`src/rtl/cp0_exception_sequencer.sv`:
```
// cp0_exception_sequencer: prioritises interrupt/exception/ERET, commits to CP0, flushes, redirects IF; owns Count/Compare.
// Ports: clock/reset (async active-low); wb_* WB-stage instruction info; hw_interrupt async lines;
// status_*/cause_ip_sw/epc current CP0 state; cp0_* one-cycle commit to CP0; cause_ip_hw/timer_interrupt
// interrupt sources; count_value/compare_value timer registers; pipeline_flush/redirect_*/wb_stall pipeline control.
module cp0_exception_sequencer #(
  parameter logic [31:0] EXCEPTION_VECTOR = 32'hBFC0_0380,
  parameter int HW_INT_WIDTH = 6,
  parameter int SYNC_STAGES = 2
) (
  input  logic                    clock,
  input  logic                    reset,
  input  logic                    wb_valid,
  input  logic [31:0]             wb_pc,
  input  logic                    wb_in_delay_slot,
  input  logic                    wb_exception,
  input  logic [4:0]              wb_exception_code,
  input  logic                    wb_eret,
  input  logic                    wb_mtc0,
  input  logic [7:0]              wb_cp0_address,
  input  logic [31:0]             wb_write_data,
  input  logic [HW_INT_WIDTH-1:0] hw_interrupt,
  input  logic                    status_ie,
  input  logic                    status_exl,
  input  logic [7:0]              status_im,
  input  logic [1:0]              cause_ip_sw,
  input  logic [31:0]             epc,
  output logic                    cp0_exception,
  output logic [4:0]              cp0_exception_code,
  output logic [31:0]             cp0_exception_address,
  output logic                    cp0_in_delay_slot,
  output logic                    cp0_eret,
  output logic [HW_INT_WIDTH-1:0] cause_ip_hw,
  output logic                    timer_interrupt,
  output logic [31:0]             count_value,
  output logic [31:0]             compare_value,
  output logic                    pipeline_flush,
  output logic                    redirect_valid,
  output logic [31:0]             redirect_pc,
  input  logic                    redirect_ready,
  output logic                    wb_stall
);
  typedef enum logic {IDLE, REDIRECT} state_t;
  state_t state, state_next;
  logic [HW_INT_WIDTH-1:0] sync_q [SYNC_STAGES];
  logic [HW_INT_WIDTH+1:0] ip_all;
  logic idle, int_pending, take_int, take_exc, take_eret, exc_commit, eret_commit, mtc0_en;
  logic count_wr, compare_wr, toggle;
  logic [31:0] count_inc;

  // Timer interrupt shares the top hardware line, as on classic MIPS32.
  assign cause_ip_hw = sync_q[SYNC_STAGES-1] | (HW_INT_WIDTH'(timer_interrupt) << (HW_INT_WIDTH-1));
  assign ip_all = {cause_ip_hw, cause_ip_sw};
  assign int_pending = status_ie & ~status_exl & |(status_im & 8'(ip_all));
  assign idle = state == IDLE;
  assign take_int = wb_valid & int_pending;
  assign take_exc = wb_valid & wb_exception & ~int_pending;
  assign take_eret = wb_valid & wb_eret & ~wb_exception & ~int_pending;
  assign exc_commit = idle & (take_int | take_exc);
  assign eret_commit = idle & take_eret;
  // An MTC0 that coincides with any selected event is the faulting instruction and must not write.
  assign mtc0_en = wb_valid & wb_mtc0 & idle & ~(take_int | take_exc | take_eret);
  assign count_wr = mtc0_en & (wb_cp0_address == {5'd9, 3'd0});
  assign compare_wr = mtc0_en & (wb_cp0_address == {5'd11, 3'd0});
  assign count_inc = count_value + 32'd1;
  assign redirect_valid = state == REDIRECT;
  assign wb_stall = state == REDIRECT;

  always_ff @(posedge clock or negedge reset)
    if (!reset) for (int i = 0; i < SYNC_STAGES; i++) sync_q[i] <= '0;
    else begin
      sync_q[0] <= hw_interrupt;
      for (int i = 1; i < SYNC_STAGES; i++) sync_q[i] <= sync_q[i-1];
    end

  always_ff @(posedge clock or negedge reset)
    if (!reset) state <= IDLE;
    else state <= state_next;

  always_comb begin
    state_next = state;
    if (idle) state_next = (exc_commit | eret_commit) ? REDIRECT : IDLE;
    else state_next = redirect_ready ? IDLE : REDIRECT;
  end

  always_ff @(posedge clock or negedge reset)
    if (!reset) begin
      cp0_exception <= 1'b0;
      cp0_eret <= 1'b0;
      pipeline_flush <= 1'b0;
      cp0_exception_code <= '0;
      cp0_exception_address <= '0;
      cp0_in_delay_slot <= 1'b0;
      redirect_pc <= '0;
    end else begin
      cp0_exception <= exc_commit;
      cp0_eret <= eret_commit;
      pipeline_flush <= exc_commit | eret_commit;
      if (exc_commit) begin
        cp0_exception_code <= take_int ? 5'd0 : wb_exception_code;
        cp0_exception_address <= wb_pc;
        cp0_in_delay_slot <= wb_in_delay_slot;
      end
      if (exc_commit | eret_commit) redirect_pc <= eret_commit ? epc : EXCEPTION_VECTOR;
    end

  // Count advances every other cycle; software writes take precedence over hardware updates.
  always_ff @(posedge clock or negedge reset)
    if (!reset) begin
      toggle <= 1'b0;
      count_value <= '0;
      compare_value <= '0;
      timer_interrupt <= 1'b0;
    end else begin
      toggle <= ~count_wr & ~toggle;
      count_value <= count_wr ? wb_write_data : toggle ? count_inc : count_value;
      compare_value <= compare_wr ? wb_write_data : compare_value;
      timer_interrupt <= compare_wr ? 1'b0 : timer_interrupt | (toggle & ~count_wr & (count_inc == compare_value));
    end
endmodule
```
`config.mk`:
```
export PLATFORM = asap7
export DESIGN_NAME = cp0_exception_sequencer
export DESIGN_NICKNAME = d
export VERILOG_FILES = /design/src/rtl/cp0_exception_sequencer.sv
export SDC_FILE = /design/constraint.sdc
export NUM_CORES = 1
export LEC_CHECK = 0
export ABC_AREA = 1
export BUFFER_PORTS_ARGS = -buffer_cell BUFx2_ASAP7_75t_R
export CORE_UTILIZATION = 50
export CORNER = BC
export CTS_BUF_LIST = BUFx16f_ASAP7_75t_R
export CTS_CLUSTER_DIAMETER = 40
export CTS_CLUSTER_SIZE = 20
export DETAILED_ROUTE_END_ITERATION = 6
export PLACE_DENSITY = 0.77
export SLEW_MARGIN = 20
export SYNTH_ARGS = -nofsm -noshare
export SYNTH_HDL_FRONTEND = slang
export SYNTH_SLANG_ARGS = --single-unit
```
`constraint.sdc`:
```
# times in ps, capacitances in fF
create_clock -name clock -period 840 [get_ports clock]
set_clock_uncertainty 15 [all_clocks]
set_input_delay 252 -clock clock [delete_from_list [all_inputs] [get_ports clock]]
set_output_delay 252 -clock clock [all_outputs]
set_load 1 [all_outputs]
```
==> flow_metrics.tcl, run 1 <==
set metrics [dict create \
    grt_max_degree 82 \
    slew-limit-headroom 0.3440 \
    ys_types 30 \
    ys_ff_latch 152 \
    post-route-util 0.6499 \
    drtIter0Drc 202 \
    setup_violations 0 \
    reg2regPathDepth 8 \
    synthesis.area_um2 128.5 \
    cts.sinks 152 \
    grt.total_usage 0.1180 \
    avgViaCountPerCell 6.773 \
    p_per_area_nw_per_um2 5105 \
    p_leak_uw 0.08337 \
    port_buffers 280 \
    die_h_um 18.03 \
    crit_chain "BUFx2 -> NAND2x1 -> NAND3x1 -> NOR2x1 -> AOI21x1 -> OA21x2 -> BUFx3 -> NOR2x1 -> AO32x1" \
    min_period_over_period 0.6905 \
    placed_area_um2 155.6 \
    grt_pass1_vias 9267 \
    cp.arrival_ps 603 \
    cts_tree "built" \
    syn_area_per_cell_um2 0.1334 \
    path_depth 9 \
    drive_gt1_frac 0.2686 \
    overflow 0 \
    synthCells 963 \
    start_kind "primary input" \
    drc 0 \
    cts_buffers 17 \
    worst_pin_slew_ps 209.9 \
    dr_total_vias 10152 \
    crit_start "status_im[0]" \
    postCtsSetupBuffers 0 \
    cpPeakStageDelay_ps 126 \
    path_clk_slew_ps 12 \
    wl_per_cell_um 2.148 \
    worstPathMaxFanout 74 \
    clock.fmax_mhz 1724 \
    antenna_cells 0 \
    r2r-start "timer_interrupt" \
    h-tree-depth 4 \
    wirelength_um 3220 \
    finalHoldViolCount 0 \
    insertion_delay_ps 49 \
    hold_depth 1 \
    start_util 0.5045 \
    finalSetupTns_ps 0 \
    ant_nets 0 \
    period_minus_slack_ps 580.0 \
    synth_flop_cell "DFFASRHQNx1" \
    vdd_drop_max_mv 2.812 \
    firstDrtPassIters 4 \
    final_max_slew_viol_count 0 \
    status "complete, no violations" \
    pre_cts_ws_ps 222.4 \
    crit_top_cell "NOR2x1" \
    cts_buffer_depth 2 \
    final_nets 1503 \
    final.setup.worst_slack_ps 260.0 \
    place.gp.congestion 0.5893 \
    ctsResizeCount 0 \
    critPathRequiredTime_ps 863 \
    dp_hpwl_um 2491 \
    die_area_um2 325.0 \
    drv_cap 0 \
    cts-root-buf "BUFx16f" \
    core_area_um2 254.6 \
    min_from "sync_q[10]" \
    yosysSeqAreaShare 0.4485 \
    grt_pass1_wl_um 4836 \
    crit_family "simple AND/OR/NAND/NOR gates" \
    num_rows 59 \
    async_flop_share 1.000 \
    design_area_um2 165.5 \
    yosysWarnings 1 \
    area_delta_synth_final_pct 28.80 \
    fp.dieW_um 18.03 \
    worstSetupPathType "in2reg" \
    pin_count 281 \
    endpoint_kind "flip-flop" \
    fin_hold_ws_ps 12.73 \
    slowest_stage "NOR2x1" \
    holdBufCountCts 0 \
    rsz0062_at_grt "no" \
    cp_num_buf_inv 2 \
    hold_path.class "reg2reg" \
]
cell families after synthesis:
family / share of synthesized area
simple gates: 0.2522
other cells: 0.0003405
flops: 0.4485
xor+xnor: 0.02769
buf+inv: 0.09692
compound gates: 0.1743
power by group:
| group | internal (uW) | switching, uW | leakage, uW | total [uW] |
|---|---|---|---|---|
| Sequential | 248 | 31.6 | 0.0168 | 279 |
| Clock | 206 | 160 | 0.00742 | 366 |
| Combinational | 97.7 | 101 | 0.0592 | 199 |
| Total | 551 | 293 | 0.0834 | 845 |
final cells by class:
type                    count  area (um2)
clock buffers              17       5.453
clock inverters            15       4.097
fillers                  1376       89.16
inverters                 199       8.792
multi-input cells         562       58.35
flip-flops and latches    152       57.62
well taps                 118       3.441
tie cells                 152       6.648
repair buffers            284       21.07
cells in the final DEF, fill, tap and decap left out, types with 23 or more instances in the layout:
cell	synthesis	final
BUFx2	47	279
TIEHIx1	1	152
NOR2x1	119	119
INVx1	197	197
NAND2x1	105	105
AOI21x1	23	23
AND3x1	55	55
DFFASRHQNx1	152	152
AO21x1	81	81
OAI21x1	31	31
routing by layer:
| metal | wire, um | vias up | GRT usage |
|---|---|---|---|
| M7 | 0 | - | 0 |
| M6 | 0 | 2 | 0 |
| M5 | 178 | 2 | 0.04085 |
| M4 | 484 | 205 | 0.06443 |
| M3 | 1472 | 816 | 0.2202 |
| M2 | 1084 | 5425 | 0.2610 |
| M1 | - | 3702 | - |
state kept, by name, summed over array words and instances, names as in the netlist:
register and cells:
compare_value 32, count_value 32, cp0_eret 1, cp0_exception 1, cp0_exception_address 32, cp0_exception_code 5
cp0_in_delay_slot 1, pipeline_flush 1, redirect_pc 32, redirect_valid 1, sync_q 12, timer_interrupt 1
toggle 1
worst register-to-register path, stage delays in order (launching register included):
cell and delay, ps:
DFFASRHQNx1 50, AND2x2 23, OAI21x1 11, NOR2x1 10, AOI21x1 22, OA21x2 25, BUFx3 56, NOR2x1 141
AO32x1 66
metrics by stage:
stage                     total power [uW]  std cells
after floorplan                      409.1       1114
after global placement               479.6       1466
after detailed placement             480.9       1466
after CTS                            845.7       1498
after global routing                 867.0       1499
final                                844.8       1499
cell usage after synthesis (2+ instances only):
cell	count	area, um2
OAI21x1	31	3.616
NAND2x1	105	9.185
XOR2x2	20	3.208
BUFx2	47	3.426
DFFASRHQNx1	152	57.62
XOR2x1	2	0.3499
AOI21x1	23	2.683
NOR2x2	5	0.7290
AO22x1	10	1.312
INVx1	197	8.617
AND3x1	55	4.811
OA21x2	2	0.2041
NAND3x1	17	2.726
AO32x1	21	2.449
AOI22x1	12	1.750
NOR3x1	11	1.764
AO221x1	21	3.062
NOR2x1	119	10.41
AND2x2	14	1.225
OR2x2	3	0.2624
NAND2x2	7	1.021
AO21x1	81	7.086
final timing paths:
kind                                         end  slack [ps]
worst min register to register         sync_q[4]          13
worst max register to register   redirect_pc[14]         414
worst max-delay path             redirect_pc[14]         260
worst min-delay path                   sync_q[4]          13
max in group asynchronous       compare_value[4]         506
min in group asynchronous              sync_q[8]         194
(Power assumes the default switching activity.)
==> run 2, diff against run 1 <==
CORE_UTILIZATION = 49   (was 50)
PLACE_DENSITY = 0.79   (was 0.77)
clock period = 520 ps   (was 840 ps; I/O delays follow)
==> run 2 against run 1 <==
Net effect: clock-buffer cell count unchanged; sequential share of layout area decreased by 0.061 points; die area increased by 1.8%; worst setup slack got worse by 140 ps; cell count increased by 0.33%; wire length increased by 2.9%; clock power increased by 63%; critical path type unchanged; critical endpoint is now redirect_pc[18].
==> flow_metrics.tcl, run 2 (same netlist as run 1, synthesis figures left out) <==
set metrics [dict create \
    reg2regPathDepth 9 \
    dr_total_vias 10088 \
    min_from "sync_q[10]" \
    start_util 0.4995 \
    cp.arrival_ps 412 \
    holdPathEnd "sync_q[4]" \
    die_h_um 18.19 \
    final_nets 1508 \
    pin_count 281 \
    critPathRequiredTime_ps 534 \
    holdBufCountCts 0 \
    antenna_cells 0 \
    path_clk_slew_ps 13 \
    insertion_delay_ps 49 \
    finalHoldViolCount 0 \
    cts-root-buf "BUFx16f" \
    final_max_slew_viol_count 0 \
    cts_tree "built" \
    post-route-util 0.6445 \
    hold_path.class "reg2reg" \
    slew-limit-headroom 0.4744 \
    grt.total_usage 0.1214 \
    cts_buffers 17 \
    grt_pass1_wl_um 5004 \
    reg2reg_slack_ps 181 \
    num_rows 59 \
    min_period_over_period 0.7653 \
    cts_buffer_depth 2 \
    wl_per_cell_um 2.203 \
    core_area_um2 257.2 \
    status "complete, no violations" \
    ant_nets 0 \
    drv_cap 0 \
    avgViaCountPerCell 6.707 \
    drtIter0Drc 229 \
    overflow 0 \
    area_delta_synth_final_pct 29.03 \
    die_area_um2 330.9 \
    endpoint_kind "flip-flop" \
    postCtsSetupBuffers 0 \
    ctsResizeCount 0 \
    drc 0 \
    finalSetupTns_ps 0 \
    p_per_area_nw_per_um2 8277 \
    place.gp.congestion 0.6044 \
    grt_pass1_vias 9715 \
    clock.fmax_mhz 2513 \
    start_kind "primary input" \
    rsz0062_at_grt "no" \
    r2r-start "timer_interrupt" \
    dr_wl_m4_um 485 \
    period_minus_slack_ps 397.9 \
    fillCellCount 1375 \
    final_common_cell "BUFx2" \
    grt_max_degree 74 \
    p_leak_uw 0.08420 \
    final_cell_mix "279 x BUFx2, 197 x INVx1, 152 x DFFASRHQNx1, 152 x TIEHIx1, 119 x NOR2x1" \
    h-tree-depth 4 \
    fp.dieW_um 18.19 \
    wirelength_um 3314 \
    hold_depth 1 \
    wl_m3_um 1507 \
    worstPathMaxFanout 34 \
    drive_gt1_frac 0.2713 \
    worst_pin_slew_ps 168.2 \
    dp_hpwl_um 2544 \
    setup_violations 0 \
    r2r-end "redirect_pc[18]" \
    cts.sinks 152 \
    m2_length_um 1059 \
    port_buffers 280 \
    vdd_drop_max_mv 4.822 \
    worstSetupPathType "in2reg" \
    firstDrtPassIters 6 \
]
run 2: stage by stage:
| stage | area, um2 | total power, uW | hold WS [ps] | setup WS [ps] | instances |
|---|---|---|---|---|---|
| final | 165.8 | 1372 | 12.31 | 122.1 | 1504 |
| after global placement | 156.2 | 773.2 | 15.91 | 63.94 | 1471 |
| after global routing | 165.8 | 1409 | 13.09 | 118.5 | 1504 |
| after floorplan | 135.1 | 660.7 | 15.83 | 182.7 | 1114 |
| after CTS | 165.6 | 1374 | 11.86 | 105.7 | 1503 |
| after detailed placement | 156.2 | 777.5 | 16.40 | 58.53 | 1471 |
run 2: worst max-delay path, stage by stage:
cell	delay, ps
BUFx2	11
NAND2x1	8
NAND3x1	14
NOR2x1	10
AOI21x1	22
NOR2x1	46
AND2x2	54
NOR2x1	13
BUFx3	38
AO32x1	26
run 2: cell type report:
cell class	count	area (um2)	share of cell area
multi-input cells	562	58.35	0.3520
repair buffers	289	21.45	0.1294
well taps	118	3.441	0.02076
clock buffers	17	5.453	0.03290
clock inverters	15	4.010	0.02419
tie cells	152	6.648	0.04011
flip-flops and latches	152	57.62	0.3476
inverters	199	8.792	0.05304
run 2: metal layers:
layer / part of all wire / track usage / vias up
M7: 0 / 0 / -
M6: 0 / 0 / 0
M5: 0.079 / 0.05600 / 0
M4: 0.15 / 0.05273 / 220
M3: 0.45 / 0.2304 / 819
M2: 0.32 / 0.2634 / 5337
M1: - / - / 3712
run 2: worst max-delay path by stage:
stage	startpoint	depth (start not counted)	endpoint	slack, ps
after global routing	status_im[0]	10	redirect_pc[18]	118
after CTS	wb_cp0_address[1]	8	count_value[28]	106
after floorplan	status_im[0]	9	cp0_exception_code[2]	183
final	status_im[0]	10	redirect_pc[18]	122
after global placement	wb_cp0_address[0]	8	count_value[24]	64
after detailed placement	wb_cp0_address[1]	8	count_value[30]	59
run 2: report_power, final:
| part | switching, uW | internal, uW | leakage (uW) | total (uW) |
|---|---|---|---|---|
| logic | 164 | 157 | 0.0598 | 321 |
| clock network | 264 | 334 | 0.00761 | 598 |
| registers | 52.1 | 400 | 0.0168 | 453 |
| total | 480 | 892 | 0.0842 | 1370 |
==> run 3, diff against run 2 <==
CORE_UTILIZATION = 50   (was 49)
PLACE_DENSITY = 0.77   (was 0.79)
clock period = 410 ps   (was 520 ps; I/O delays follow)
==> run 3 against run 2 <==
Net effect: core utilization is 0.83 points higher; worst hold slack improved by 1.9 ps; die area down 1.8%; via count is 0.77% higher; sequential share of layout area shrank 0.095 points; worst setup slack worse by 48 ps.
==> flow_metrics.tcl, run 3 (same netlist as run 1, synthesis figures left out) <==
set metrics [dict create \
    p_comb_frac 0.240 \
    firstDrtPassIters 4 \
    cts.sinks 152 \
    endpoint_kind "flip-flop" \
    critPathRequiredTime_ps 425 \
    dp_hpwl_um 2561 \
    multiInputGateArea_um2 58.35 \
    setup_violations 0 \
    final_nets 1512 \
    final_cell_mix "279 x BUFx2, 197 x INVx1, 152 x DFFASRHQNx1, 152 x TIEHIx1, 119 x NOR2x1" \
    grt_pass1_wl_um 4964 \
    clkPwrFrac 0.423 \
    slew-limit-headroom 0.6451 \
    rsz0062_at_grt "no" \
    num_rows 59 \
    finalHoldViolCount 0 \
    drc 0 \
    ant_nets 0 \
    core_area_um2 254.6 \
    path_clk_slew_ps 11 \
    total_power_uw 1703 \
    power.share.sequential 0.336 \
    grt.total_usage 0.1207 \
    cts_buffers 17 \
    cts_buffer_depth 2 \
    grt_max_degree 75 \
    dr_total_vias 10166 \
    final_common_cell "BUFx2" \
    avgViaCountPerCell 6.741 \
    wirelength_um 3268 \
    final_max_slew_viol_count 0 \
    die_h_um 18.03 \
    vdd_drop_max_mv 5.676 \
    wl_per_cell_um 2.167 \
    switching_share 0.3418 \
    h-tree-depth 4 \
    hold_path.class "reg2reg" \
    dr_wl_m4_um 545 \
    cp.arrival_ps 351 \
    p_per_area_nw_per_um2 10250 \
    holdBufCountCts 0 \
    drive_gt1_frac 0.2734 \
    worstPathMaxFanout 8 \
    grt_pass1_vias 9544 \
    fillCellCount 1364 \
    pin_count 281 \
    drtIter0Drc 254 \
    status "complete, no violations" \
    m2_length_um 1052 \
    antenna_cells 0 \
    regArea_um2 57.62 \
    period_minus_slack_ps 335.7 \
    worst_pin_slew_ps 113.6 \
    p_int_uw 1121 \
    worstSetupPathType "reg2reg" \
    cts_tree "built" \
    start_kind "flip-flop" \
    wl_m3_um 1477 \
    min_period_over_period 0.8188 \
    fp.dieW_um 18.03 \
    area_delta_synth_final_pct 29.38 \
    fin_cells 1508 \
    ctsResizeCount 0 \
    overflow 0 \
    cts-root-buf "BUFx16f" \
    clock.fmax_mhz 2979 \
    postCtsSetupBuffers 0 \
    place.gp.congestion 0.5982 \
    finalSetupTns_ps 0 \
    drv_cap 0 \
    dp.cells 1476 \
    insertion_delay_ps 49 \
    port_buffers 280 \
    start_util 0.5045 \
    p_sw_uw 582.0 \
    die_area_um2 325.0 \
    p_leak_uw 0.08430 \
]
[run 3: final timing paths]
kind	end	slack [ps]	depth (start not counted)	startpoint
max	timer_interrupt	74	14	count_value[0]
min	sync_q[3]	14	1	sync_q[9]
max reg2reg	timer_interrupt	74	14	count_value[0]
min reg2reg	sync_q[3]	14	1	sync_q[9]
max in group asynchronous	compare_value[1]	228	2	reset
min in group asynchronous	sync_q[6]	67	1	reset
[run 3: layer usage]
layer  track usage  up-vias
M1               -     3718
M2          0.2654     5370
M3          0.2269      864
M4         0.06443      200
M5         0.04334        8
M6               0        6
M7               0        -
[run 3: stage by stage]
| step | instance area [um2] | util | worst slack, ps | hold WS, ps |
|---|---|---|---|---|
| 6_report | 166.2 | 0.6528 | 74.28 | 14.22 |
| 5_1_grt | 166.2 | 0.6528 | 64.62 | 14.50 |
| 4_1_cts | 166.2 | 0.6528 | 76.22 | 13.10 |
| 3_5_place_dp | 156.9 | 0.6164 | 52.78 | 16.43 |
| 3_3_place_gp | 156.9 | 0.6164 | 57.15 | 15.93 |
| 2_1_floorplan | 135.1 | - | 105.7 | 15.83 |
[run 3: layout make-up]
cell class / count / area share
Timing Repair Buffer: 293 / 0.1329
Clock buffer: 17 / 0.03281
Clock inverter: 15 / 0.02298
Inverter: 199 / 0.05289
Tie cell: 152 / 0.04000
Tap cell: 118 / 0.02070
Multi-Input combinational cell: 562 / 0.3511
Sequential cell: 152 / 0.3467
[run 3: power by group through the flow]
stage	combinational [uW]	clock, uW	sequential [uW]
floorplan	272	0	566
global placement	405	0	579
detailed placement	408	0	580
CTS	410	724	573
global route	430	743	577
finish	409	721	573
[run 3: critical path: stages, from the launching register on]
cell         delay, ps
DFFASRHQNx1         63
NOR2x2              32
NAND2x2             37
NOR2x2              24
NAND2x2             30
INVx5               12
NAND2x2             12
NAND2x2              9
XOR2x2              26
NAND2x1              7
NOR2x1               9
NAND2x1              9
NOR2x1               9
NAND2x1              8
AOI21x1              9
